Note: the PDK is modified. The flow below ran on ASAP7 with modified .lib files, in which the cells' delays, pin capacitances and power were randomly rescaled. The results are therefore not those of the original ASAP7. The other PDK files (.lef, .gds, wire RC) are unchanged.

File: src/rtl/cog_muldiv_if.sv
// cog_muldiv_if: request/result bundle between the cog sequencer and the
// iterative multiply/divide unit. The sequencer drives the master side.
interface cog_muldiv_if #(
    parameter int WIDTH = 32
) ();
    logic             start;
    logic [2:0]       op;
    logic [WIDTH-1:0] d;
    logic [WIDTH-1:0] s;
    logic             busy;
    logic             done;
    logic [WIDTH-1:0] r_lo;
    logic [WIDTH-1:0] r_hi;
    logic             co;
    logic             zo;

    modport master (
        output start, op, d, s,
        input  busy, done, r_lo, r_hi, co, zo
    );

    modport slave (
        input  start, op, d, s,
        output busy, done, r_lo, r_hi, co, zo
    );
endinterface

File: src/rtl/cog_muldiv.sv
// cog_muldiv: iterative multiply/divide unit for the cog execution stage.
// Sequence IDLE -> PREP -> ITER (WIDTH/STEPS_PER_CLK cycles) -> FIX -> IDLE,
// so done always rises WIDTH/STEPS_PER_CLK + 2 edges after start is taken.
// Ops: 000 mul, 001 muls, 010 div, 011 divs. Defining COG_MULDIV_SQRT_EN
// adds 100 = unsigned integer square root of d; without it op[2] is ignored.
// WIDTH must be even and >= 8; STEPS_PER_CLK is 1, 2 or 4 and divides WIDTH.
module cog_muldiv #(
    parameter int WIDTH         = 32,
    parameter int STEPS_PER_CLK = 1
) (
    input  logic        clk_cog,
    input  logic        nres,
    cog_muldiv_if.slave bus
);

    localparam int N     = WIDTH / STEPS_PER_CLK;
    localparam int CNT_W = $clog2(N) + 1;
    localparam logic [CNT_W-1:0] CNT_LAST = CNT_W'(N - 1);
    localparam logic [CNT_W-1:0] CNT_ONE  = CNT_W'(1);

    localparam logic [1:0] ST_IDLE = 2'd0;
    localparam logic [1:0] ST_PREP = 2'd1;
    localparam logic [1:0] ST_ITER = 2'd2;
    localparam logic [1:0] ST_FIX  = 2'd3;

    // control state
    logic [1:0]       state;
    logic [CNT_W-1:0] cnt;

    // captured request
    logic [1:0]       op_q;
    logic [WIDTH-1:0] d_q;
    logic [WIDTH-1:0] s_q;

    // iteration datapath
    logic             neg_q;    // quotient / product must be negated
    logic             neg_rem;  // remainder takes the dividend's sign
    logic [WIDTH-1:0] a_reg;    // multiplicand, or dividend shifting into quotient
    logic [WIDTH-1:0] b_reg;    // multiplier shifting out MSB-first, or divisor
    logic [2*WIDTH-1:0] acc;    // product accumulator
    logic [WIDTH-1:0] rem;      // partial remainder

    // registered results
    logic             done_r;
    logic [WIDTH-1:0] r_lo_r;
    logic [WIDTH-1:0] r_hi_r;
    logic             co_r;
    logic             zo_r;

    // op decode
    logic signed_op;
    logic div_op;
    logic a_neg;
    logic b_neg;

`ifdef COG_MULDIV_SQRT_EN
    localparam int HW = WIDTH / 2;
    localparam int RW = HW + 5;  // headroom for the signed non-restoring remainder
    localparam logic [CNT_W-1:0] CNT_HALF = CNT_W'(N / 2);

    logic          sqrt_q;
    logic [HW-1:0] sq_root;
    logic [HW-1:0] sq_root_nx;
    logic [RW-1:0] sq_rem;
    logic [RW-1:0] sq_rem_nx;
    logic [RW-1:0] sq_rem_fix;
    logic [RW-1:0] sq_t;
    logic [WIDTH-1:0] sq_x_nx;

    assign signed_op = op_q[0] & ~sqrt_q;
`else
    assign signed_op = op_q[0];
`endif
    assign div_op = op_q[1];
    assign a_neg  = signed_op & d_q[WIDTH-1];
    assign b_neg  = signed_op & s_q[WIDTH-1];

    // Magnitude is formed one bit wider so the most-negative operand negates
    // exactly; its magnitude 2^(WIDTH-1) still fits the unsigned WIDTH result.
    function automatic logic [WIDTH-1:0] magnitude(input logic [WIDTH-1:0] v,
                                                   input logic             neg);
        logic [WIDTH:0] ext;
        ext = {neg, v};
        if (neg) ext = -ext;
        return ext[WIDTH-1:0];
    endfunction

    logic [2*WIDTH-1:0] mul_acc_nx;
    logic [WIDTH-1:0]   mul_b_nx;
    logic [WIDTH-1:0]   div_q_nx;
    logic [WIDTH-1:0]   div_rem_nx;
    logic [WIDTH:0]     div_t;

    // One iteration of shift-add multiply and restoring divide, STEPS_PER_CLK bits deep.
    always_comb begin
        // NOTE: every variable gets a value before any branch so no latch is inferred.
        mul_acc_nx = acc;
        mul_b_nx   = b_reg;
        div_q_nx   = a_reg;
        div_rem_nx = rem;
        div_t      = '0;
        for (int k = 0; k < STEPS_PER_CLK; k++) begin
            mul_acc_nx = {mul_acc_nx[2*WIDTH-2:0], 1'b0};
            if (mul_b_nx[WIDTH-1]) mul_acc_nx = mul_acc_nx + {{WIDTH{1'b0}}, a_reg};
            mul_b_nx = {mul_b_nx[WIDTH-2:0], 1'b0};

            div_t    = {div_rem_nx, div_q_nx[WIDTH-1]};
            div_q_nx = {div_q_nx[WIDTH-2:0], 1'b0};
            if (div_t >= {1'b0, b_reg}) begin
                div_t       = div_t - {1'b0, b_reg};
                div_q_nx[0] = 1'b1;
            end
            div_rem_nx = div_t[WIDTH-1:0];
        end
    end

`ifdef COG_MULDIV_SQRT_EN
    // Non-restoring root, two radicand bits per step; active in the last N/2 ITER cycles.
    always_comb begin
        sq_root_nx = sq_root;
        sq_rem_nx  = sq_rem;
        sq_x_nx    = a_reg;
        sq_t       = '0;
        if (cnt < CNT_HALF) begin
            for (int k = 0; k < STEPS_PER_CLK; k++) begin
                sq_t    = {sq_rem_nx[RW-3:0], sq_x_nx[WIDTH-1:WIDTH-2]};
                sq_x_nx = {sq_x_nx[WIDTH-3:0], 2'b00};
                if (sq_rem_nx[RW-1]) sq_t = sq_t + RW'({sq_root_nx, 2'b11});
                else                 sq_t = sq_t - RW'({sq_root_nx, 2'b01});
                sq_rem_nx  = sq_t;
                sq_root_nx = {sq_root_nx[HW-2:0], ~sq_t[RW-1]};
            end
        end
        sq_rem_fix = sq_rem[RW-1] ? sq_rem + RW'({sq_root, 1'b1}) : sq_rem;
    end
`endif

    logic [2*WIDTH-1:0] prod;
    logic [WIDTH-1:0]   quo;
    logic [WIDTH-1:0]   rmd;
    logic [WIDTH-1:0]   res_lo;
    logic [WIDTH-1:0]   res_hi;
    logic               res_co;
    logic               res_zo;

    // Sign correction, special divide cases and flag generation for FIX.
    always_comb begin
        prod   = neg_q   ? -acc   : acc;
        quo    = neg_q   ? -a_reg : a_reg;
        rmd    = neg_rem ? -rem   : rem;
        res_lo = prod[WIDTH-1:0];
        res_hi = prod[2*WIDTH-1:WIDTH];
        res_co = 1'b0;
        res_zo = 1'b0;
`ifdef COG_MULDIV_SQRT_EN
        if (sqrt_q) begin
            res_lo = WIDTH'(sq_root);
            res_hi = WIDTH'(sq_rem_fix);
            res_zo = (d_q == '0);
        end else
`endif
        if (div_op) begin
            if (s_q == '0) begin
                res_lo = '1;
                res_hi = d_q;
                res_co = 1'b1;
            end else if (signed_op && d_q == {1'b1, {(WIDTH-1){1'b0}}} && s_q == '1) begin
                res_lo = d_q;
                res_hi = '0;
                res_co = 1'b1;
            end else begin
                res_lo = quo;
                res_hi = rmd;
            end
            res_zo = (res_lo == '0);
        end else begin
            res_zo = (prod == '0);
            if (signed_op) res_co = (prod[2*WIDTH-1:WIDTH] != {WIDTH{prod[WIDTH-1]}});
            else           res_co = (prod[2*WIDTH-1:WIDTH] != '0);
        end
    end

    // Sequencer, iteration counter and result registers; nres clears all of them.
    always_ff @(posedge clk_cog) begin
        // NOTE: sequential state uses non-blocking assignments so every register
        // samples pre-edge values, independent of statement order.
        if (!nres) begin
            state  <= ST_IDLE;
            cnt    <= '0;
            done_r <= 1'b0;
            r_lo_r <= '0;
            r_hi_r <= '0;
            co_r   <= 1'b0;
            zo_r   <= 1'b0;
        end else begin
            done_r <= 1'b0;
            case (state)
                ST_IDLE: if (bus.start) state <= ST_PREP;
                ST_PREP: begin
                    state <= ST_ITER;
                    cnt   <= CNT_LAST;
                end
                ST_ITER: begin
                    if (cnt == '0) state <= ST_FIX;
                    else           cnt   <= cnt - CNT_ONE;
                end
                ST_FIX: begin
                    state  <= ST_IDLE;
                    done_r <= 1'b1;
                    r_lo_r <= res_lo;
                    r_hi_r <= res_hi;
                    co_r   <= res_co;
                    zo_r   <= res_zo;
                end
                default: state <= ST_IDLE;
            endcase
        end
    end

    // Operand capture, PREP set-up and per-cycle datapath advance.
    always_ff @(posedge clk_cog) begin
        // NOTE: datapath registers carry no reset; each op reloads them in
        // IDLE/PREP before they are read, and an abandoned op never reaches FIX.
        case (state)
            ST_IDLE: begin
                if (bus.start) begin
                    op_q <= bus.op[1:0];
                    d_q  <= bus.d;
                    s_q  <= bus.s;
`ifdef COG_MULDIV_SQRT_EN
                    sqrt_q <= bus.op[2];
`endif
                end
            end
            ST_PREP: begin
                neg_q   <= a_neg ^ b_neg;
                neg_rem <= a_neg;
                a_reg   <= magnitude(d_q, a_neg);
                b_reg   <= magnitude(s_q, b_neg);
                acc     <= '0;
                rem     <= '0;
`ifdef COG_MULDIV_SQRT_EN
                sq_root <= '0;
                sq_rem  <= '0;
`endif
            end
            ST_ITER: begin
`ifdef COG_MULDIV_SQRT_EN
                if (sqrt_q) begin
                    a_reg   <= sq_x_nx;
                    sq_root <= sq_root_nx;
                    sq_rem  <= sq_rem_nx;
                end else
`endif
                if (div_op) begin
                    a_reg <= div_q_nx;
                    rem   <= div_rem_nx;
                end else begin
                    acc   <= mul_acc_nx;
                    b_reg <= mul_b_nx;
                end
            end
            default: ;
        endcase
    end

    assign bus.busy = (state == ST_ITER) || (state == ST_FIX);
    assign bus.done = done_r;
    assign bus.r_lo = r_lo_r;
    assign bus.r_hi = r_hi_r;
    assign bus.co   = co_r;
    assign bus.zo   = zo_r;

endmodule

File: src/flat_wrapper.sv
// flat-port wrapper written by rule: the top's interface ports become plain ports
module cog_muldiv_flat 
#(
    parameter int WIDTH         = 32,
    parameter int STEPS_PER_CLK = 1
)
  (clk_cog, nres, bus_start, bus_op, bus_d, bus_s, bus_busy, bus_done, bus_r_lo, bus_r_hi, bus_co, bus_zo);
  cog_muldiv_if #(.WIDTH(WIDTH)) bus_i ();
  input  logic clk_cog;
  input  logic nres;
  input wire logic [$bits(bus_i.start)-1:0] bus_start;
  input wire logic [$bits(bus_i.op)-1:0] bus_op;
  input wire logic [$bits(bus_i.d)-1:0] bus_d;
  input wire logic [$bits(bus_i.s)-1:0] bus_s;
  output wire logic [$bits(bus_i.busy)-1:0] bus_busy;
  output wire logic [$bits(bus_i.done)-1:0] bus_done;
  output wire logic [$bits(bus_i.r_lo)-1:0] bus_r_lo;
  output wire logic [$bits(bus_i.r_hi)-1:0] bus_r_hi;
  output wire logic [$bits(bus_i.co)-1:0] bus_co;
  output wire logic [$bits(bus_i.zo)-1:0] bus_zo;
  assign bus_i.start = bus_start;
  assign bus_i.op = bus_op;
  assign bus_i.d = bus_d;
  assign bus_i.s = bus_s;
  assign bus_busy = bus_i.busy;
  assign bus_done = bus_i.done;
  assign bus_r_lo = bus_i.r_lo;
  assign bus_r_hi = bus_i.r_hi;
  assign bus_co = bus_i.co;
  assign bus_zo = bus_i.zo;
  cog_muldiv #(.WIDTH(WIDTH), .STEPS_PER_CLK(STEPS_PER_CLK)) u_core (.clk_cog(clk_cog), .nres(nres), .bus(bus_i));
endmodule
File: config.mk
export PLATFORM = asap7
export DESIGN_NAME = cog_muldiv_flat
export DESIGN_NICKNAME = d
export VERILOG_FILES = /design/src/rtl/cog_muldiv_if.sv /design/src/rtl/cog_muldiv.sv /design/src/flat_wrapper.sv
export SDC_FILE = /design/constraint.sdc
export NUM_CORES = 1
export LEC_CHECK = 0
export ABC_AREA = 0
export BUFFER_PORTS_ARGS = -buffer_cell BUFx4_ASAP7_75t_R
export CAP_MARGIN = 10
export CORE_UTILIZATION = 45
export CORNER = TC
export DETAILED_ROUTE_END_ITERATION = 7
export PLACE_DENSITY_LB_ADDON = 0.25
export SLEW_MARGIN = 20
export SYNTH_ARGS = -nofsm -noshare
export SYNTH_HDL_FRONTEND = slang
export SYNTH_SLANG_ARGS = --single-unit
export TC_NLDM_LIB_FILES = /design/modified/asap7sc7p5t_AO_RVT_TT_nldm_211120.lib /design/modified/asap7sc7p5t_INVBUF_RVT_TT_nldm_220122.lib /design/modified/asap7sc7p5t_OA_RVT_TT_nldm_211120.lib /design/modified/asap7sc7p5t_SIMPLE_RVT_TT_nldm_211120.lib /design/modified/asap7sc7p5t_SEQ_RVT_TT_nldm_220123.lib
File: constraint.sdc
# times in ps, capacitances in fF
create_clock -name clk_cog -period 690 [get_ports clk_cog]
set_input_delay 103.5 -clock clk_cog [delete_from_list [all_inputs] [get_ports clk_cog]]
set_output_delay 103.5 -clock clk_cog [all_outputs]
set_load 3 [all_outputs]
File: asap7_excerpts/config.mk
# Excerpt of asap7/config.mk
# A value set with ?= is a default, which the design's own settings replace.
export DONT_USE_CELLS          = *x1p*_ASAP7* *xp*_ASAP7*
export DONT_USE_CELLS          += SDF* ICG*
export MIN_ROUTING_LAYER       ?= M2
export MIN_CLK_ROUTING_LAYER   ?= M4
export MAX_ROUTING_LAYER       ?= M7
File: asap7_excerpts/tech.lef
# Excerpt of asap7/lef/asap7_tech_1x_201209.lef
LAYER M1
  TYPE ROUTING ;
  DIRECTION VERTICAL ;
  PITCH 0.036 ;
  WIDTH 0.018 ;
END M1
LAYER M2
  TYPE ROUTING ;
  DIRECTION HORIZONTAL ;
  WIDTH 0.018 ;
  PITCH 0.045 0.036 ;
END M2
LAYER M3
  TYPE ROUTING ;
  DIRECTION VERTICAL ;
  PITCH 0.036 ;
  WIDTH 0.018 ;
END M3
LAYER M4
  TYPE ROUTING ;
  DIRECTION HORIZONTAL ;
  PITCH 0.048 ;
  WIDTH 0.024 ;
END M4
LAYER M5
  TYPE ROUTING ;
  DIRECTION VERTICAL ;
  PITCH 0.048 ;
  WIDTH 0.024 ;
END M5
LAYER M6
  TYPE ROUTING ;
  DIRECTION HORIZONTAL ;
  PITCH 0.064 ;
  WIDTH 0.032 ;
END M6
LAYER M7
  TYPE ROUTING ;
  DIRECTION VERTICAL ;
  PITCH 0.064 ;
  WIDTH 0.032 ;
  TYPE ROUTING ;
  DIRECTION VERTICAL ;
END M7
# Excerpt of asap7/lef/asap7sc7p5t_28_R_1x_220121a.lef
SITE asap7sc7p5t
  CLASS CORE ;
  SIZE 0.054 BY 0.270 ;
END asap7sc7p5t
File: asap7_excerpts/setRC.tcl
# Excerpt of asap7/setRC.tcl
# Resistance in kohm and capacitance in fF, per um of wire. Final timing uses extracted values instead.
set_layer_rc -layer M2 -resistance 4.62311E-02 -capacitance 1.84542E-01
set_layer_rc -layer M3 -resistance 3.63251E-02 -capacitance 1.53955E-01
set_layer_rc -layer M4 -resistance 2.03083E-02 -capacitance 1.89434E-01
set_layer_rc -layer M5 -resistance 1.93005E-02 -capacitance 1.71593E-01
set_layer_rc -layer M6 -resistance 1.18619E-02 -capacitance 1.76146E-01
set_layer_rc -layer M7 -resistance 1.25311E-02 -capacitance 1.47030E-01
set_wire_rc -signal -resistance 3.23151E-02 -capacitance 1.73323E-01
set_wire_rc -clock -resistance 5.13971E-02 -capacitance 1.44549E-01
File: asap7_excerpts/modified/cells.lib
/* modified .lib (not the original values) */
/* Excerpt of the modified library that the flow read. It holds, for a selection of cell families,
   the type with the most instances after synthesis of run 1. It also covers part of the worst setup
   path after synthesis of run 1. Delay tables are given for some arcs of that path, cut to the rows
   and columns near its slews and loads. Where several tables fit an arc's edges, the slowest sets
   its delay; tables that set no delay on this path are left out. Further tables are examples, with
   their first few index points only. All files have the units and conditions of the first.
   Everything else is left out. */
/* /design/modified/asap7sc7p5t_AO_RVT_TT_nldm_211120.lib (modified) */
library (asap7sc7p5t_AO_RVT_TT_nldm_211120) {
  delay_model : table_lookup;
  capacitive_load_unit (1,ff);
  leakage_power_unit : "1pW";
  time_unit : "1ps";
  voltage_unit : "1V";
  nom_voltage : 0.7;
  lu_table_template (delay_template_7x7_x1) {
    variable_1 : input_net_transition;
    variable_2 : total_output_net_capacitance;
  }
  power_lut_template (power_template_7x7_x1) {
    variable_1 : input_transition_time;
    variable_2 : total_output_net_capacitance;
  }
  cell (AO21x1_ASAP7_75t_R) {
    area : 0.08748;
    leakage_power () {
      value : 206.266;
    }
    pin (Y) {
      direction : output;
      function : "(A1 * A2) + (B)";
      internal_power () {
        related_pin : "B";
        when : "(!A1 * !A2)";
        rise_power (power_template_7x7_x1) {
          index_1 ("5, 10, 20");
          index_2 ("0.72, 1.44, 2.88");
          values ( \
            "0.195069, 0.202893, 0.209299", \
            "0.18704, 0.194422, 0.201064", \
            "0.179173, 0.185395, 0.193776" \
          );
        }
      }
    }
    pin (A1) {
      direction : input;
      capacitance : 0.578266;
    }
    pin (A2) {
      direction : input;
      capacitance : 0.592821;
    }
    pin (B) {
      direction : input;
      capacitance : 0.593566;
    }
  }
  cell (AOI21x1_ASAP7_75t_R) {
    area : 0.11664;
    pin (Y) {
      direction : output;
      function : "(!A1 * !B) + (!A2 * !B)";
      timing () {
        related_pin : "A1";
        timing_sense : negative_unate;
        timing_type : combinational;
        cell_fall (delay_template_7x7_x1) {
          index_1 ("20, 40, 80");
          index_2 ("0.72, 1.44, 2.88");
          values ( \
            "17.106, 20.6781, 26.7166", \
            "22.1337, 26.9411, 34.8284", \
            "28.615, 35.0926, 45.4341" \
          );
        }
      }
    }
    pin (A1) {
      direction : input;
      capacitance : 1.15702;
    }
    pin (A2) {
      direction : input;
      capacitance : 1.00182;
    }
    pin (B) {
      direction : input;
      capacitance : 1.17974;
    }
  }
}
/* /design/modified/asap7sc7p5t_INVBUF_RVT_TT_nldm_220122.lib (modified) */
library (asap7sc7p5t_INVBUF_RVT_TT_nldm_211120) {
  lu_table_template (delay_template_7x7_x1) {
    variable_1 : input_net_transition;
    variable_2 : total_output_net_capacitance;
  }
  cell (BUFx2_ASAP7_75t_R) {
    area : 0.0729;
    leakage_power () {
      value : 160.983;
    }
    pin (Y) {
      direction : output;
      function : "A";
    }
    pin (A) {
      direction : input;
      capacitance : 0.619764;
    }
  }
  cell (BUFx3_ASAP7_75t_R) {
    area : 0.08748;
    pin (Y) {
      direction : output;
      function : "A";
      timing () {
        related_pin : "A";
        timing_sense : positive_unate;
        timing_type : combinational;
        cell_fall (delay_template_7x7_x1) {
          index_1 ("10, 20");
          index_2 ("5.76, 11.52");
          values ( \
            "33.0801, 42.1548", \
            "38.043, 46.8875" \
          );
        }
      }
    }
    pin (A) {
      direction : input;
      capacitance : 0.730324;
    }
  }
  cell (INVx1_ASAP7_75t_R) {
    area : 0.04374;
    leakage_power () {
      value : 82.8773;
    }
    pin (Y) {
      direction : output;
      function : "!A";
      timing () {
        related_pin : "A";
        timing_sense : negative_unate;
        timing_type : combinational;
        cell_rise (delay_template_7x7_x1) {
          index_1 ("5, 10");
          index_2 ("0.72, 1.44");
          values ( \
            "6.97622, 9.93966", \
            "8.78635, 11.7321" \
          );
        }
      }
    }
    pin (A) {
      direction : input;
      capacitance : 0.843102;
    }
  }
}
/* /design/modified/asap7sc7p5t_OA_RVT_TT_nldm_211120.lib (modified) */
library (asap7sc7p5t_OA_RVT_TT_nldm_211120) {
  lu_table_template (delay_template_7x7_x1) {
    variable_1 : input_net_transition;
    variable_2 : total_output_net_capacitance;
  }
  cell (OA211x2_ASAP7_75t_R) {
    area : 0.11664;
    leakage_power () {
      value : 185.382;
    }
    pin (Y) {
      direction : output;
      function : "(A1 * B * C) + (A2 * B * C)";
      timing () {
        related_pin : "A1";
        timing_sense : positive_unate;
        timing_type : combinational;
        cell_fall (delay_template_7x7_x1) {
          index_1 ("20, 40");
          index_2 ("1.44, 2.88, 5.76");
          values ( \
            "57.4515, 63.8944, 74.2905", \
            "65.5487, 71.9079, 82.2205" \
          );
        }
      }
    }
    pin (A1) {
      direction : input;
      capacitance : 0.556425;
    }
    pin (A2) {
      direction : input;
      capacitance : 0.589275;
    }
    pin (B) {
      direction : input;
      capacitance : 0.448946;
    }
    pin (C) {
      direction : input;
      capacitance : 0.461078;
    }
  }
}
/* /design/modified/asap7sc7p5t_SIMPLE_RVT_TT_nldm_211120.lib (modified) */
library (asap7sc7p5t_SIMPLE_RVT_TT_nldm_211120) {
  lu_table_template (delay_template_7x7_x1) {
    variable_1 : input_net_transition;
    variable_2 : total_output_net_capacitance;
  }
  power_lut_template (power_template_7x7_x1) {
    variable_1 : input_transition_time;
    variable_2 : total_output_net_capacitance;
  }
  cell (AND2x2_ASAP7_75t_R) {
    area : 0.08748;
    leakage_power () {
      value : 212.696;
    }
    pin (Y) {
      direction : output;
      function : "(A * B)";
      timing () {
        related_pin : "A";
        timing_sense : positive_unate;
        timing_type : combinational;
        cell_rise (delay_template_7x7_x1) {
          index_1 ("5, 10, 20");
          index_2 ("1.44, 2.88, 5.76");
          values ( \
            "23.9384, 28.3526, 36.0218", \
            "25.4305, 29.8314, 37.5302", \
            "28.2745, 32.6678, 40.347" \
          );
        }
      }
    }
    pin (A) {
      direction : input;
      capacitance : 0.492993;
    }
    pin (B) {
      direction : input;
      capacitance : 0.536848;
    }
  }
  cell (MAJx2_ASAP7_75t_R) {
    area : 0.13122;
    leakage_power () {
      value : 267.432;
    }
    pin (Y) {
      direction : output;
      function : "(A * B) + (A * C) + (B * C)";
      timing () {
        related_pin : "C";
        timing_sense : positive_unate;
        timing_type : combinational;
        when : "(!A * B)";
        cell_fall (delay_template_7x7_x1) {
          index_1 ("5, 10, 20, 40, 80, 160");
          index_2 ("1.44, 2.88, 5.76");
          values ( \
            "27.1026, 30.654, 36.5086", \
            "28.7274, 32.2831, 38.1369", \
            "31.6061, 35.1627, 41.0159", \
            "36.8218, 40.3671, 46.2383", \
            "44.6411, 48.3506, 54.463", \
            "55.4399, 59.5234, 65.8787" \
          );
        }
      }
    }
    pin (A) {
      direction : input;
      capacitance : 0.747022;
    }
    pin (B) {
      direction : input;
      capacitance : 1.40964;
    }
    pin (C) {
      direction : input;
      capacitance : 1.19876;
    }
  }
  cell (NAND2x1_ASAP7_75t_R) {
    area : 0.08748;
    leakage_power () {
      value : 168.786;
    }
    pin (Y) {
      direction : output;
      function : "(!A) + (!B)";
      timing () {
        related_pin : "A";
        timing_sense : negative_unate;
        timing_type : combinational;
        cell_rise (delay_template_7x7_x1) {
          index_1 ("5, 10");
          index_2 ("0.72, 1.44");
          values ( \
            "11.2073, 14.4086", \
            "13.0599, 16.3663" \
          );
        }
      }
    }
    pin (A) {
      direction : input;
      capacitance : 1.11891;
    }
    pin (B) {
      direction : input;
      capacitance : 1.11907;
    }
  }
  cell (NOR2x1_ASAP7_75t_R) {
    area : 0.08748;
    leakage_power () {
      value : 151.816;
    }
    pin (Y) {
      direction : output;
      function : "(!A * !B)";
      timing () {
        related_pin : "A";
        timing_sense : negative_unate;
        timing_type : combinational;
        cell_rise (delay_template_7x7_x1) {
          index_1 ("10, 20, 40");
          index_2 ("1.44, 2.88");
          values ( \
            "22.0059, 30.9876", \
            "26.3806, 35.4105", \
            "32.5676, 43.2144" \
          );
        }
      }
    }
    pin (A) {
      direction : input;
      capacitance : 1.02139;
    }
    pin (B) {
      direction : input;
      capacitance : 1.03752;
    }
  }
  cell (OR3x1_ASAP7_75t_R) {
    area : 0.08748;
    leakage_power () {
      value : 185.719;
    }
    pin (Y) {
      direction : output;
      function : "(A) + (B) + (C)";
    }
    pin (A) {
      direction : input;
      capacitance : 0.627;
    }
    pin (B) {
      direction : input;
      capacitance : 0.586246;
    }
    pin (C) {
      direction : input;
      capacitance : 0.586549;
    }
  }
  cell (OR3x2_ASAP7_75t_R) {
    area : 0.10206;
    pin (Y) {
      direction : output;
      function : "(A) + (B) + (C)";
      timing () {
        related_pin : "A";
        timing_sense : positive_unate;
        timing_type : combinational;
        cell_fall (delay_template_7x7_x1) {
          index_1 ("5, 10, 20");
          index_2 ("1.44, 2.88, 5.76, 11.52");
          values ( \
            "39.2447, 44.2316, 52.1719, 65.3878", \
            "40.5157, 45.4924, 53.4391, 66.6812", \
            "43.6304, 48.602, 56.554, 69.8227" \
          );
        }
      }
    }
    pin (A) {
      direction : input;
      capacitance : 0.626948;
    }
    pin (B) {
      direction : input;
      capacitance : 0.584179;
    }
    pin (C) {
      direction : input;
      capacitance : 0.615298;
    }
  }
  cell (XNOR2x1_ASAP7_75t_R) {
    area : 0.17496;
    pin (Y) {
      direction : output;
      function : "(A * B) + (!A * !B)";
      timing () {
        related_pin : "B";
        timing_sense : positive_unate;
        timing_type : combinational;
        when : "A";
        cell_fall (delay_template_7x7_x1) {
          index_1 ("20, 40");
          index_2 ("0.72, 1.44");
          values ( \
            "41.5337, 45.9707", \
            "52.1473, 56.6661" \
          );
        }
      }
    }
    pin (A) {
      direction : input;
      capacitance : 1.79308;
    }
    pin (B) {
      direction : input;
      capacitance : 1.78929;
    }
  }
  cell (XNOR2x2_ASAP7_75t_R) {
    area : 0.16038;
    leakage_power () {
      value : 397.382;
    }
    pin (Y) {
      direction : output;
      function : "(A * B) + (!A * !B)";
      internal_power () {
        related_pin : "B";
        when : "!A";
        rise_power (power_template_7x7_x1) {
          index_1 ("5, 10, 20");
          index_2 ("1.44, 2.88");
          values ( \
            "0.822681, 0.835849", \
            "0.81603, 0.828652", \
            "0.806235, 0.818857" \
          );
        }
      }
    }
    pin (A) {
      direction : input;
      capacitance : 1.14773;
    }
    pin (B) {
      direction : input;
      capacitance : 1.10961;
    }
  }
}
/* /design/modified/asap7sc7p5t_SEQ_RVT_TT_nldm_220123.lib (modified) */
library (asap7sc7p5t_SEQ_RVT_TT_nldm_220123) {
  lu_table_template (delay_template_7x7) {
    variable_1 : input_net_transition;
    variable_2 : total_output_net_capacitance;
  }
  power_lut_template (passive_power_template_7x1) {
    variable_1 : input_transition_time;
  }
  cell (DFFHQNx1_ASAP7_75t_R) {
    area : 0.2916;
    leakage_power () {
      value : 275.684;
    }
    pin (QN) {
      direction : output;
      function : "IQN";
      timing () {
        related_pin : "CLK";
        timing_sense : non_unate;
        timing_type : rising_edge;
        cell_fall (delay_template_7x7) {
          index_1 ("5, 10");
          index_2 ("0.72, 1.44");
          values ( \
            "43.5806, 48.6039", \
            "45.2499, 50.2718" \
          );
        }
      }
    }
    pin (CLK) {
      direction : input;
      capacitance : 0.636146;
      internal_power () {
        when : "(!D * !QN)";
        fall_power (passive_power_template_7x1) {
          index_1 ("5, 10, 20");
          values ( \
            "0.614006, 0.610333, 0.604021" \
          );
        }
      }
    }
    pin (D) {
      direction : input;
      capacitance : 0.748821;
    }
    ff (IQN,IQNN) {
      clocked_on : "CLK";
      next_state : "!D";
    }
  }
}
# results with the modified .lib
After elaboration in Yosys (flattened, before gate mapping)
Cells that the tools add are included.
W data, S select, Z words.
- register bits: 303
- bits of input ports: 70
- output and inout port bits: 68
- word-level logic and storage cells: 88
- add/subtract/negate cells: 8
- $lt $le $gt $ge: 1
- equality and inequality tests: 11
- multiplexer cells: 34
- bitwise logic cells: 3
- reductions and logical operators: 15
- operators by type and width (operator ; count):
    $mux W32 ; 15
    $mux W64 ; 3
    $pmux W32 S2 ; 3
    $neg A32 Y32 ; 4
    $pmux W64 S2 ; 1
    $add A64 B32 Y64 ; 1
    $eq A32 B32 Y1 const B ; 2
    $logic_not A32 Y1 ; 2
    $logic_not A64 Y1 ; 1
    $neg A64 Y64 ; 1
    $ge A33 B32 Y1 ; 1
    $ne A32 B32 Y1 ; 1
    $reduce_bool A32 Y1 ; 1
    $sub A32 B32 Y32 ; 1
    $pmux W6 S2 ; 1
    $reduce_and A2 Y1 ; 5
    $pmux W2 S4 ; 1
    $mux W1 ; 7
    $logic_not A6 Y1 ; 1
    $mux W6 ; 1
    $ne A2 B2 Y1 const B ; 3
    $sub A6 B1 Y6 const B ; 1
    $eq A2 B2 Y1 const B ; 2
    $mux W2 ; 2
    8 further kinds ; 11

Depth between registers and ports, before layout
Gate-level depths: netlist of run 1.
- depth after elaboration: 8
- mapped depth: 16
- mapped depth without buffers: 14

Least setup slack after synthesis of run 1
Ideal clock, no wire load.
- kind: reg-to-reg
- start point: reg u_core.a_reg[1]
- end point: reg u_core.acc[59]
- setup time: 18.4 ps
- data arrival time: 741.2 ps
- data required time: 671.6 ps
- setup slack: -69.6 ps
- cell stages (with the launch flop): 17
- path buffers: 2
- clock period less this slack: 759.6 ps
- path through: DFFHQNx1 > BUFx3 > NOR2x1 > FAx1 > MAJx2 > MAJx2 > OA221x2 > OA211x2 > OA21x2 > OAI21x1 > AOI21x1 > OA21x2 > BUFx6f > OR3x2 > OR3x1 > XNOR2x1 > OAI22x1
- longest elaborated chain between the ends: 4
- ends and longest elaborated chain (what ; line ; text):
    from (decl) ; cog_muldiv.sv:38 ; logic [WIDTH-1:0] a_reg;
    from (signal assigned) ; cog_muldiv.sv:238 ; a_reg <= magnitude(d_q, a_neg);
    from (signal assigned) ; cog_muldiv.sv:256 ; a_reg <= div_q_nx;
    $add A64 B32 Y64 ; cog_muldiv.sv:104 ; if (mul_b_nx[WIDTH-1]) mul_acc_nx = mul_acc_nx + {{WIDTH{1'b0}}, a_reg};
    $mux W64 ; cog_muldiv.sv:104 ;
    $mux W64 ; cog_muldiv.sv:255 ; if (div_op) begin
    $pmux W64 S2 ; cog_muldiv.sv:224 ; case (state)
    to (signal assigned) ; cog_muldiv.sv:259 ; acc <= mul_acc_nx;
    to (decl) ; cog_muldiv.sv:40 ; logic [2*WIDTH-1:0] acc;
No other way between the ends. The select of a mux whose other input is x is not followed.
A chain may end at the register's enable or synchronous reset.

Worst setup path in the final report of run 1
- start point: reg u_core.acc[0]
- end point: reg u_core.co_r (netlist: u_core.bus.co)
- longest elaborated chain between the ends: 5
- elaborated cells between the ends (all ways): 6
- those cells by class: 1 x add/sub; 1 x eq/ne; 3 x mux; 1 x reduce/logical
- ends and longest elaborated chain (what ; line ; text):
    $neg A64 Y64 * ; cog_muldiv.sv:148 ; prod = neg_q ? -acc : acc;
    $mux W64 * ; cog_muldiv.sv:148 ;
    $ne A32 B32 Y1 or $reduce_bool A32 Y1 (tied branches) ; cog_muldiv.sv:178, cog_muldiv.sv:179 ;
    $mux W1 * ; cog_muldiv.sv:178 ; if (signed_op) res_co = (prod[2*WIDTH-1:WIDTH] != {WIDTH{prod[WIDTH-1]}});
    $mux W1 * ; cog_muldiv.sv:162 ; if (div_op) begin
    to (signal assigned) ; cog_muldiv.sv:212 ; co_r <= res_co;
    to (decl) ; cog_muldiv.sv:47 ; logic co_r;
Every way passes the cells marked *; elsewhere a longest branch is shown, timed or not.

Use of the excerpt's cells after synthesis of run 1
- cells by type (cell ; count ; area (um^2)):
    AO21x1 ; 308 ; 26.944
    DFFHQNx1 ; 303 ; 88.355
    XNOR2x2 ; 263 ; 42.180
    BUFx2 ; 222 ; 16.184
    INVx1 ; 209 ; 9.142
    OR3x1 ; 137 ; 11.985
    NOR2x1 ; 125 ; 10.935
    OA211x2 ; 121 ; 14.113
    NAND2x1 ; 114 ; 9.973
    AND2x2 ; 112 ; 9.798
    AOI21x1 ; 67 ; 7.815
    MAJx2 ; 56 ; 7.348
    BUFx3 ; 11 ; 0.962
    XNOR2x1 ; 6 ; 1.050
    OR3x2 ; 1 ; 0.102
    other types (29) ; 805 ; 94.318
    all cells ; 2860 ; 351.203

Cell delays on the worst setup path before layout of run 1
Ideal clock, no wire load.
- kind: reg-to-reg
- clock arrival at the launching flip-flop: 0.0 ps
- arc by arc (cell ; pins ; edges ; slew at the input (ps) ; fanout ; output load (fF) ; arc delay (ps) ; arrival at the output (ps)):
    DFFHQNx1 ; CLK -> QN ; rise -> fall ; 0.0 ; 1 ; 0.73 ; 42.0 ; 42.0
    BUFx3 ; A -> Y ; fall -> fall ; 18.1 ; 10 ; 8.77 ; 41.7 ; 83.7
    NOR2x1 ; A -> Y ; fall -> rise ; 32.8 ; 1 ; 1.87 ; 33.3 ; 117.0
    FAx1 ; CI -> CON ; rise -> fall ; 40.8 ; 2 ; 2.18 ; 34.3 ; 151.3
    MAJx2 ; C -> Y ; fall -> fall ; 44.2 ; 1 ; 1.20 ; 37.0 ; 188.3
    MAJx2 ; C -> Y ; fall -> fall ; 12.0 ; 3 ; 2.58 ; 32.1 ; 220.4
    OA221x2 ; B1 -> Y ; fall -> fall ; 16.7 ; 3 ; 2.13 ; 59.0 ; 279.5
    OA211x2 ; A1 -> Y ; fall -> fall ; 26.2 ; 3 ; 2.40 ; 64.3 ; 343.7
    OA21x2 ; A1 -> Y ; fall -> fall ; 30.8 ; 3 ; 3.02 ; 55.2 ; 399.0
    OAI21x1 ; A1 -> Y ; fall -> rise ; 27.6 ; 3 ; 3.41 ; 46.1 ; 445.1
    AOI21x1 ; A1 -> Y ; rise -> fall ; 64.1 ; 2 ; 1.65 ; 33.2 ; 478.3
    OA21x2 ; A2 -> Y ; fall -> fall ; 38.1 ; 1 ; 1.40 ; 54.8 ; 533.1
    BUFx6f ; A -> Y ; fall -> fall ; 19.3 ; 9 ; 6.41 ; 32.2 ; 565.3
    OR3x2 ; A -> Y ; fall -> fall ; 16.4 ; 6 ; 4.92 ; 53.1 ; 618.4
    OR3x1 ; C -> Y ; fall -> fall ; 31.7 ; 1 ; 1.79 ; 46.0 ; 664.4
    XNOR2x1 ; B -> Y ; fall -> fall ; 23.4 ; 1 ; 1.12 ; 45.8 ; 710.2
    OAI22x1 ; B1 -> Y ; fall -> rise ; 34.1 ; 1 ; 0.75 ; 31.0 ; 741.2
- data arrival time: 741.2 ps
- data required time: 671.6 ps
- setup slack: -69.6 ps

# results with the modified .lib
==> results of run 1 <==
[per-layer routing]
layer / global-route usage (%) / share of wire, % / up-vias
M5: 1.639 / 2.0 / 2
M7: 0 / 0 / -
M6: 0 / 0 / 0
M2: 28.93 / 38 / 15610
M4: 2.294 / 9.0 / 158
M3: 26.85 / 51 / 1860
M1: - / - / 10540
[repair_timing]
item | 4_1_cts | 5_1_grt
gates resized for setup | 12 | 23
pin swaps | 21 | 17
gates cloned | 0 | 3
setup endpoints to repair | 41 | 59
hold endpoints to repair | 18 | 5
hold buffers | 18 | 5
setup buffers | 11 | 10
[cell families after synthesis]
family          share of synthesized area, %
simple gates                           23.51
fa+ha+maj                              2.209
compound gates                         25.86
xor+xnor                               15.20
flops                                  25.16
buf+inv                                8.058
[cell usage in the layout (no fill, tap or decap), drive strengths merged, types with 27 or more instances in the layout]
cell,synthesis,final
OA211,121,121
AOI21,67,67
OR4,35,35
AND2,112,112
OAI21,57,58
MAJ,56,56
NOR2,125,125
OR2,70,70
XOR2,63,63
DFFHQN,303,303
OAI22,52,52
AO221,27,27
AO21,308,308
AO32,60,60
NAND2,114,114
INV,209,220
XNOR2,269,269
AND3,110,110
BUF,247,472
OA21,110,110
AND4,87,87
AND5,41,41
OR3,138,138
[worst register-to-register path: cells and delay by family, from the launching register on]
family,cells,stage delay (ps)
and+or+nand+nor,6,355
AOI/OAI and AO/OA,5,170
DFF,1,72
xor gates and xnor gates,1,72
buffers and inverters,1,36
[area by class of cell]
cell class | instances | area, sq um
clock inverter | 13 | 1.575
clock buffer | 23 | 6.313
multi-input combinational | 2102 | 236.1
tap | 258 | 7.523
inverter | 209 | 9.142
fill | 3862 | 382.3
sequential | 303 | 88.46
timing repair buffer | 449 | 43.51
[worst paths after layout]
path | startpoint | end | slack, ps | cells past startpoint
setup / recovery | u_core.acc[0]$_SDFFCE_PN0P_ | u_core.bus.co$_SDFFE_PN0P_ | -37 | 13
hold / removal | bus_d[13] | u_core.d_q[13]$_DFFE_PP_ | 6 | 2
setup reg to reg | u_core.acc[0]$_SDFFCE_PN0P_ | u_core.bus.co$_SDFFE_PN0P_ | -37 | 13
hold reg to reg | u_core.bus.r_hi[21]$_SDFFE_PN0P_ | u_core.bus.r_hi[21]$_SDFFE_PN0P_ | 64 | 1
[metrics by stage]
| step | TNS [ps] | total power [W] | instances | utilization [%] | worst slack (ps) |
|---|---|---|---|---|---|
| global placement | -262.0 | 0.004193 | 3273 | 48.91 | -30.91 |
| CTS | -277.3 | 0.004688 | 3338 | 50.28 | -25.81 |
| detailed placement | -350.1 | 0.004214 | 3273 | 48.91 | -32.21 |
| floorplan | -118.6 | 0.003710 | 2860 | - | -42.78 |
| global route | -753.6 | 0.004844 | 3357 | 50.66 | -44.11 |
| finish | -405.3 | 0.004738 | 3357 | 50.66 | -37.07 |
[power by group through the flow]
stage | sequential, W | clock [W] | combinational (W)
2_1_floorplan | 0.000920 | 0 | 0.00279
3_3_place_gp | 0.000994 | 0 | 0.00320
3_5_place_dp | 0.000996 | 0 | 0.00322
4_1_cts | 0.000969 | 0.000473 | 0.00324
5_1_grt | 0.000982 | 0.000489 | 0.00337
6_report | 0.000973 | 0.000472 | 0.00329
==> flow_summary_export.csv, run 1 <==
group,metric,value,unit
yosys,synth_most_common_cell,"AO21x1",
run_status,status,"finished with violations",
sta,finClkSkew,18.02,ps
sta,maxSlewViolCount,0,
floorplanning,die_area,896.2,sq um
yosys,async_flop_share,0,%
power_and_ir_drop,p_int,0.003039,W
floorplanning,start_util,45.32,%
routing,drtIter0Drc,743,
clocking,cts_root_buffer,"BUFx8",
placement,port_buffers,136,
sta,setup_viol,25,
sta,min_period_over_period,105.4,%
yosys,synth_flop_cell,"DFFHQNx1",
yosys,syn_nets,2932,
yosys,yosysWarningCount,1,
power_and_ir_drop,switching_power,0.001699,W
flow_run,cap_violations,0,
yosys,synth.largest_area_cell,"DFFHQNx1",
sta,hold_slack,5.619,ps
sta,min_period,727.1,ps
power_and_ir_drop,seqPwrFrac,20.5,%
global_routing,grt_use_total,12.40,%
critical_path,end_kind,"register",
clocking,h-tree-depth,1,
routing,wl_m2,3.680,mm
sta,tightestPinTransition,265.8,ps
yosys,syn_area,351.2,sq um
sta,slew_headroom,16.94,%
critical_path,crit_top_cell,"AND5x1",
power_and_ir_drop,power_frac_comb,69.5,%
power_and_ir_drop,p_leak,549.8,nW
critical_path,criticalPathCategory,"reg2reg",
routing,vias,28170,
clocking,cts_tree,"built",
sta,rsz0062_at_grt,"true",
clocking,cts.path.max_buffers,3,
floorplanning,die-width,29.94,um
routing,drtAntennaViolNets,0,
routing,drtPass1Iterations,4,
yosys,netlist-cell-type-count,44,
global_routing,grt_pass1_wl,14.07,mm
critical_path,cp-start-kind,"register",
final_layout,fin_area,392.6,sq um
clocking,clock-sinks,303,
final_layout,regMostFlops,"u_core.acc",
final_layout,diodes,0,
routing,viasPerCell,8.392,
final_layout,drive_gt1_share,42.43,%
final_layout,largest_reg_flops,64,
routing,drc,0,
placement,dpl-instance-area,379.0,sq um
power_and_ir_drop,swShare,35.85,%
critical_path,path_max_fanout,11,
routing,avgRoutedWirePerCell,2.879,um
clocking,numCtsBuffers,20,
power_and_ir_drop,power_density,12070,mW/mm^2
yosys,ys_seq_area_share,25.16,%
final_layout,nets,3157,
critical_path,cp_top_family,"simple AND/OR/NAND/NOR gates",
clocking,clk_pin_slew,28,ps
sta,fmax,1375,MHz
critical_path,worstPathArrival,847,ps
critical_path,cp_data_required_time,810,ps
placement,gp_congestion,0.6155,
yosys,yosysTopAreaCellShare,25.16,%
sta,timing_hold_violations_final,0,
yosys,netlist_instances,2860,
floorplanning,fp-row-count,103,
yosys,avgSynthCellArea,0.1228,sq um
power_and_ir_drop,max-vdd-ir-drop,0.004295,V
run_status,violations,"negative setup slack",
critical_path,slowest_delay,72,ps
floorplanning,num_io_pins,138,
global_routing,grt_overflow,0,
final_layout,areaGrowthSynthToFinish,11.78,%
clocking,clkLatencyLatePin,144,ps
sta,setup_ws,-37.07,ps
floorplanning,core_area,774.9,sq um
placement,hpwlAfterDp,7.457,mm
critical_path,slowest_stage,"DFFHQNx2",
critical_path,path_buf_inv,1,
yosys,ys_ff_latch,303,
min_path,hold_path.class,"in2reg",
yosys,synth_area_leaders,"DFFHQNx1 25%, XNOR2x2 12%, AO21x1 7.7%, BUFx2 4.6%, OA211x2 4.0%",
floorplanning,die_h,29.94,um
global_routing,grt_max_degree,133,
power_and_ir_drop,clkPwrFrac,10.0,%
routing,wl_m4,866,um
routing,routed_wl,9.664,mm
critical_path,cp_cell_sequence,"AND5x1 -> BUFx6f -> AND5x1 -> AND5x2 -> AND4x2 -> AO21x1 -> XNOR2x2 -> OR4x1 -> OR5x1 -> OAI21x1 -> OA21x2 -> AO221x1 -> AOI221x1",
routing,route.m3.wl,4.923,mm
global_routing,grt_pass1_vias,24440,
yosys,ys_top_cells_by_count,"308 x AO21x1, 303 x DFFHQNx1, 263 x XNOR2x2, 222 x BUFx2, 209 x INVx1",
Power figures use the tool's default switching activity.
==> inputs of run 2 (changes only) <==
--- a/config.mk
+++ b/config.mk
@@ -8,7 +8,9 @@
 export ABC_AREA = 0
 export BUFFER_PORTS_ARGS = -buffer_cell BUFx4_ASAP7_75t_R
 export CAP_MARGIN = 10
-export CORE_UTILIZATION = 45
+export CELL_PAD_IN_SITES_DETAIL_PLACEMENT = 1
+export CELL_PAD_IN_SITES_GLOBAL_PLACEMENT = 2
+export CORE_UTILIZATION = 37
 export CORNER = TC
 export DETAILED_ROUTE_END_ITERATION = 7
 export PLACE_DENSITY_LB_ADDON = 0.25
# results with the modified .lib
==> flow_summary_export.csv, run 2 (synthesized netlist as in run 1, its figures left out) <==
group,metric,value,unit
routing,route.m3.wl,5.673,mm
global_routing,grt_pass1_wl,15.84,mm
power_and_ir_drop,clkPwrFrac,10.3,%
clocking,h-tree-depth,1,
placement,hpwlAfterDp,8.547,mm
critical_path,criticalPathCategory,"reg2reg",
floorplanning,die_area,0.001076,sq mm
critical_path,cp_data_required_time,804,ps
critical_path,cp-endpoint,"u_core.acc[48]$_SDFFCE_PN0P_",
final_layout,final_cell_mix,"308 x AO21x1, 296 x DFFHQNx1, 264 x BUFx3",
critical_path,r2r-end,"u_core.acc[48]$_SDFFCE_PN0P_",
final_layout,layout.cells.non_filler,3397,
final_layout,diodes,0,
min_path,hold_path.class,"in2reg",
global_routing,grt_pass1_vias,26100,
routing,drtPass1Iterations,4,
global_routing,grt_max_degree,74,
routing,drtAntennaViolNets,0,
run_status,status,"finished with violations",
sta,fmax,1402,MHz
floorplanning,die_h,32.81,um
routing,viasPerCell,8.325,
clocking,cts.path.max_buffers,3,
floorplanning,num_io_pins,138,
final_layout,nets,3172,
final_layout,areaGrowthSynthToFinish,12.24,%
final_layout,layout_commonest_cell,"AO21x1",
clocking,cts_tree,"built",
routing,drtIter0Drc,640,
final_layout,drive_gt1_share,42.81,%
sta,setup_ws,-23.29,ps
power_and_ir_drop,p_total,0.004822,W
power_and_ir_drop,switching_power,0.001760,W
routing,routed_wl,11.00,mm
placement,dp.cells,3288,
power_and_ir_drop,p_int,0.003062,W
clocking,numCtsBuffers,21,
power_and_ir_drop,power_density,12230,mW/mm^2
clocking,clkLatencyLatePin,145,ps
global_routing,grt_use_total,11.81,%
routing,wl_m4,638,um
critical_path,end_kind,"register",
critical_path,worstPathArrival,827,ps
power_and_ir_drop,power_frac_comb,69.4,%
run_status,violations,"negative setup slack",
sta,min_period,713.3,ps
floorplanning,fp-row-count,113,
floorplanning,die-width,32.81,um
placement,gp_congestion,0.6083,
critical_path,cp-start-kind,"register",
critical_path,reg2regPathDepth,13,
sta,timing_hold_violations_final,0,
flow_run,cap_violations,0,
clocking,clk_pin_slew,27,ps
sta,setup_viol,18,
critical_path,cp-startpoint,"u_core.acc[1]$_SDFFCE_PN0P_",
sta,maxSlewViolCount,0,
sta,rsz0062_at_grt,"true",
power_and_ir_drop,max-vdd-ir-drop,0.003778,V
routing,vias,28280,
routing,drc,0,
sta,finalSetupTns,-235.1,ps
placement,post-place-ws,-44.84,ps
global_routing,grt_overflow,0,
final_layout,largest_reg_flops,64,
final_layout,regMostFlops,"u_core.acc",
power_and_ir_drop,seqPwrFrac,20.4,%
routing,wl_m2,4.358,mm
critical_path,timing.rr.start,"u_core.acc[1]$_SDFFCE_PN0P_",
critical_path,path_max_fanout,6,
sta,finClkSkew,18.70,ps
clocking,clock-sinks,303,
placement,port_buffers,136,
clocking,cts_root_buffer,"BUFx8",
floorplanning,core_area,939.1,sq um
critical_path,rrSetupSlack,-23,ps
sta,min_period_over_period,103.4,%
sta,slew_headroom,24.10,%
floorplanning,start_util,37.40,%
routing,avgRoutedWirePerCell,3.239,um
power_and_ir_drop,p_leak,549.4,nW
power_and_ir_drop,swShare,36.49,%
sta,tightestPinTransition,242.9,ps
-- run 2: worst min path at each step --
stage,startpoint,to,cells past startpoint
floorplan,u_core.bus.r_hi[21]$_SDFFE_PN0P_,u_core.bus.r_hi[21]$_SDFFE_PN0P_,1
global placement,u_core.bus.r_hi[30]$_SDFFE_PN0P_,u_core.bus.r_hi[30]$_SDFFE_PN0P_,1
detailed placement,u_core.bus.r_hi[21]$_SDFFE_PN0P_,u_core.bus.r_hi[21]$_SDFFE_PN0P_,1
CTS,bus_op[1],u_core.op_q[1]$_DFFE_PP_,2
global route,bus_d[25],u_core.d_q[25]$_DFFE_PP_,2
finish,bus_op[1],u_core.op_q[1]$_DFFE_PP_,2
-- run 2: critical path, cell delays in order, from the launching register on --
cell and delay [ps]:
DFFHQNx1 71, BUFx3 40, AND2x2 24, OA22x2 49
OA31x2 52, OA21x2 51, OA31x2 46, OA211x2 66
OA21x2 57, OR3x2 59, OR3x1 47, OR3x1 40
XNOR2x2 52, OAI22x1 27
-- run 2: what timing repair did --
item,4_1_cts,5_1_grt
pin swaps,35,50
setup endpoints to repair,43,57
hold buffers,35,1
resized for setup,17,19
gates cloned,0,0
endpoints found under the hold margin,35,1
setup buffers,13,23
-- run 2: area by class of cell --
| type | count | area, sq um |
|---|---|---|
| fill | 5853 | 544.9 |
| tap | 283 | 8.252 |
| inverter | 209 | 9.142 |
| clock buffer | 25 | 6.751 |
| clock inverter | 12 | 1.589 |
| multi-input combinational | 2101 | 236.4 |
| timing repair buffer | 464 | 43.65 |
| sequential | 303 | 88.46 |
-- run 2: power groups by stage --
stage                     logic [W]  registers [W]  clock network, W
final                       0.00334       0.000982          0.000496
after global routing        0.00343       0.000992          0.000516
after CTS                   0.00327       0.000980          0.000500
after detailed placement    0.00323        0.00101                 0
after global placement      0.00321        0.00100                 0
after floorplan             0.00279       0.000920                 0
-- run 2: per-layer routing --
metal | vias up | global-route usage [%] | share of wire [%]
M1 | 10560 | - | -
M2 | 16270 | 26.84 | 40
M3 | 1260 | 26.18 | 52
M4 | 180 | 1.519 | 5.8
M5 | 2 | 2.130 | 2.9
M6 | 2 | 0 | 0
M7 | - | 0.1445 | 0.14
-- run 2: metrics by stage --
step | hold WS, ps | utilization, % | area (sq um)
floorplan | 60.40 | - | 351.6
global route | 0.2449 | 41.98 | 394.2
finish | 5.844 | 41.98 | 394.2
global placement | 62.42 | 40.25 | 378.0
detailed placement | 62.55 | 40.25 | 378.0
CTS | 0.2558 | 41.62 | 390.9
==> inputs of run 3 (changes only) <==
--- a/config.mk
+++ b/config.mk
@@ -10,7 +10,7 @@
 export CAP_MARGIN = 10
 export CELL_PAD_IN_SITES_DETAIL_PLACEMENT = 1
 export CELL_PAD_IN_SITES_GLOBAL_PLACEMENT = 2
-export CORE_UTILIZATION = 37
+export CORE_UTILIZATION = 41
 export CORNER = TC
 export DETAILED_ROUTE_END_ITERATION = 7
 export PLACE_DENSITY_LB_ADDON = 0.25
==> constraint.sdc (replaced) <==
# times in ps, capacitances in fF
create_clock -name clk_cog -period 700 [get_ports clk_cog]
set_input_delay 105 -clock clk_cog [delete_from_list [all_inputs] [get_ports clk_cog]]
set_output_delay 105 -clock clk_cog [all_outputs]
set_load 3 [all_outputs]
# results with the modified .lib
==> flow_summary_export.csv, run 3 (synthesized netlist as in run 1, its figures left out) <==
group,metric,value,unit
run_status,status,"finished with violations",
run_status,violations,"negative setup slack",
sta,finClkSkew,17.83,ps
routing,vias,28220,
global_routing,grt_max_degree,67,
routing,routed_wl,10.83,mm
global_routing,grt_use_total,12.84,%
power_and_ir_drop,p_total,0.004720,W
critical_path,criticalPathCategory,"reg2reg",
critical_path,path_max_fanout,6,
placement,dp.cells,3261,
floorplanning,num_io_pins,138,
floorplanning,die_area,977.6,sq um
sta,fmax,1387,MHz
sta,finalSetupTns,-131.1,ps
final_layout,largest_reg_flops,64,
sta,hold_slack,8.520,ps
final_layout,regMostFlops,"u_core.acc",
clocking,h-tree-depth,1,
sta,rsz0062_at_grt,"true",
routing,drtIter0Drc,724,
floorplanning,core_area,851.9,sq um
final_layout,drive_gt1_share,43.30,%
global_routing,top_usage_layer,"M2",
final_layout,areaGrowthSynthToFinish,12.46,%
power_and_ir_drop,p_leak,551.4,nW
routing,drc,0,
flow_run,cap_violations,0,
placement,port_buffers,136,
final_layout,final_cell_mix,"308 x AO21x1, 293 x DFFHQNx1, 263 x XNOR2x2",
clocking,clkLatencyLatePin,146,ps
routing,drtAntennaViolNets,0,
final_layout,layout.cells.non_filler,3398,
placement,gp_congestion,0.6164,
global_routing,use_m2,29.11,%
sta,setup_viol,15,
critical_path,end_kind,"register",
floorplanning,die-width,31.27,um
min_path,hold_path.class,"in2reg",
sta,min_period_over_period,103.0,%
sta,timing_hold_violations_final,0,
placement,hpwlAfterDp,8.332,mm
floorplanning,start_util,41.23,%
sta,min_period,720.8,ps
floorplanning,die_h,31.27,um
global_routing,grt_pass1_vias,26060,
clocking,cts_root_buffer,"BUFx8",
critical_path,cp-start-kind,"register",
clocking,clock-sinks,303,
global_routing,use_m4,1.577,%
sta,tightestPinTransition,232.7,ps
sta,maxSlewViolCount,0,
routing,viasPerCell,8.303,
global_routing,grt_overflow,0,
placement,post-place-ws,-25.30,ps
clocking,clk_pin_slew,30,ps
power_and_ir_drop,max-vdd-ir-drop,0.003846,V
sta,slew_headroom,27.28,%
global_routing,m3_usage,28.11,%
final_layout,diodes,0,
final_layout,layout_commonest_cell,"AO21x1",
clocking,cts_tree,"built",
clocking,numCtsBuffers,20,
power_and_ir_drop,power_density,11950,mW/mm^2
clocking,cts.path.max_buffers,3,
global_routing,grt_pass1_wl,15.60,mm
floorplanning,fp-row-count,108,
critical_path,cp_data_required_time,812,ps
final_layout,nets,3185,
routing,avgRoutedWirePerCell,3.186,um
sta,setup_ws,-20.83,ps
critical_path,worstPathArrival,833,ps
routing,drtPass1Iterations,4,
run 3: changes by cell type in the layout (fill, tap and decap cells not counted), sizes merged:
cell	before	now
INV	219	220
BUF	489	501
run 3: metal layers:
layer  up-vias  wire length [um]  part of all wire [%]
M7           -                 0                     0
M6           0                 0                     0
M5           0               428                   4.0
M4         201               662                   6.1
M3        1357              5577                    52
M2       16070              4156                    38
M1       10590                 -                     -
run 3: timing repair:
item,4_1_cts,5_1_grt
gates resized for setup,13,33
hold endpoints to repair,28,26
hold buffers,28,26
setup buffers,11,33
pin swaps,16,52
setup endpoints to repair,21,62
gates cloned,0,2
run 3: worst paths after layout:
kind,start,to,slack (ps),cells after the start
hold reg to reg,u_core.b_reg[21]$_DFFE_PP_,u_core.b_reg[21]$_DFFE_PP_,67,1
setup / recovery,u_core.acc[0]$_SDFFCE_PN0P_,u_core.acc[59]$_SDFFCE_PN0P_,-21,14
setup reg to reg,u_core.acc[0]$_SDFFCE_PN0P_,u_core.acc[59]$_SDFFCE_PN0P_,-21,14
hold / removal,bus_d[19],u_core.d_q[19]$_DFFE_PP_,9,2
run 3: through the flow:
step,instance area (sq um),utilization [%]
floorplan,351.4,-
global placement,376.0,44.14
detailed placement,376.0,44.14
CTS,387.5,45.49
global route,395.0,46.36
finish,395.0,46.36
run 3: area by class of cell:
| cell class | count | area [sq um] |
|---|---|---|
| Multi-Input combinational cell | 2101 | 236.6 |
| Timing Repair Buffer | 478 | 44.86 |
| Clock inverter | 13 | 1.575 |
| Fill cell | 5609 | 456.9 |
| Clock buffer | 23 | 6.328 |
| Sequential cell | 303 | 88.50 |
| Inverter | 209 | 9.156 |
| Tap cell | 271 | 7.902 |
run 3: power breakdown:
group	switching [W]	internal [W]	total [W]	leakage (nW)
combinational	0.00126	0.00202	0.00328	455
clock	0.000259	0.000212	0.000471	13.9
sequential	0.000208	0.000763	0.000971	82.1
run 3: worst max-delay path, stage by stage, from the launching register on:
cell      delay (ps)
DFFHQNx2          75
NOR2x2            28
FAx1              31
MAJx2             37
MAJx2             33
OA221x2           59
OA211x2           62
OA21x2            54
OAI21x1           38
AOI21x1           26
OA21x2            63
OR3x2             55
OR3x1             44
XNOR2x1           47
OAI22x1           33
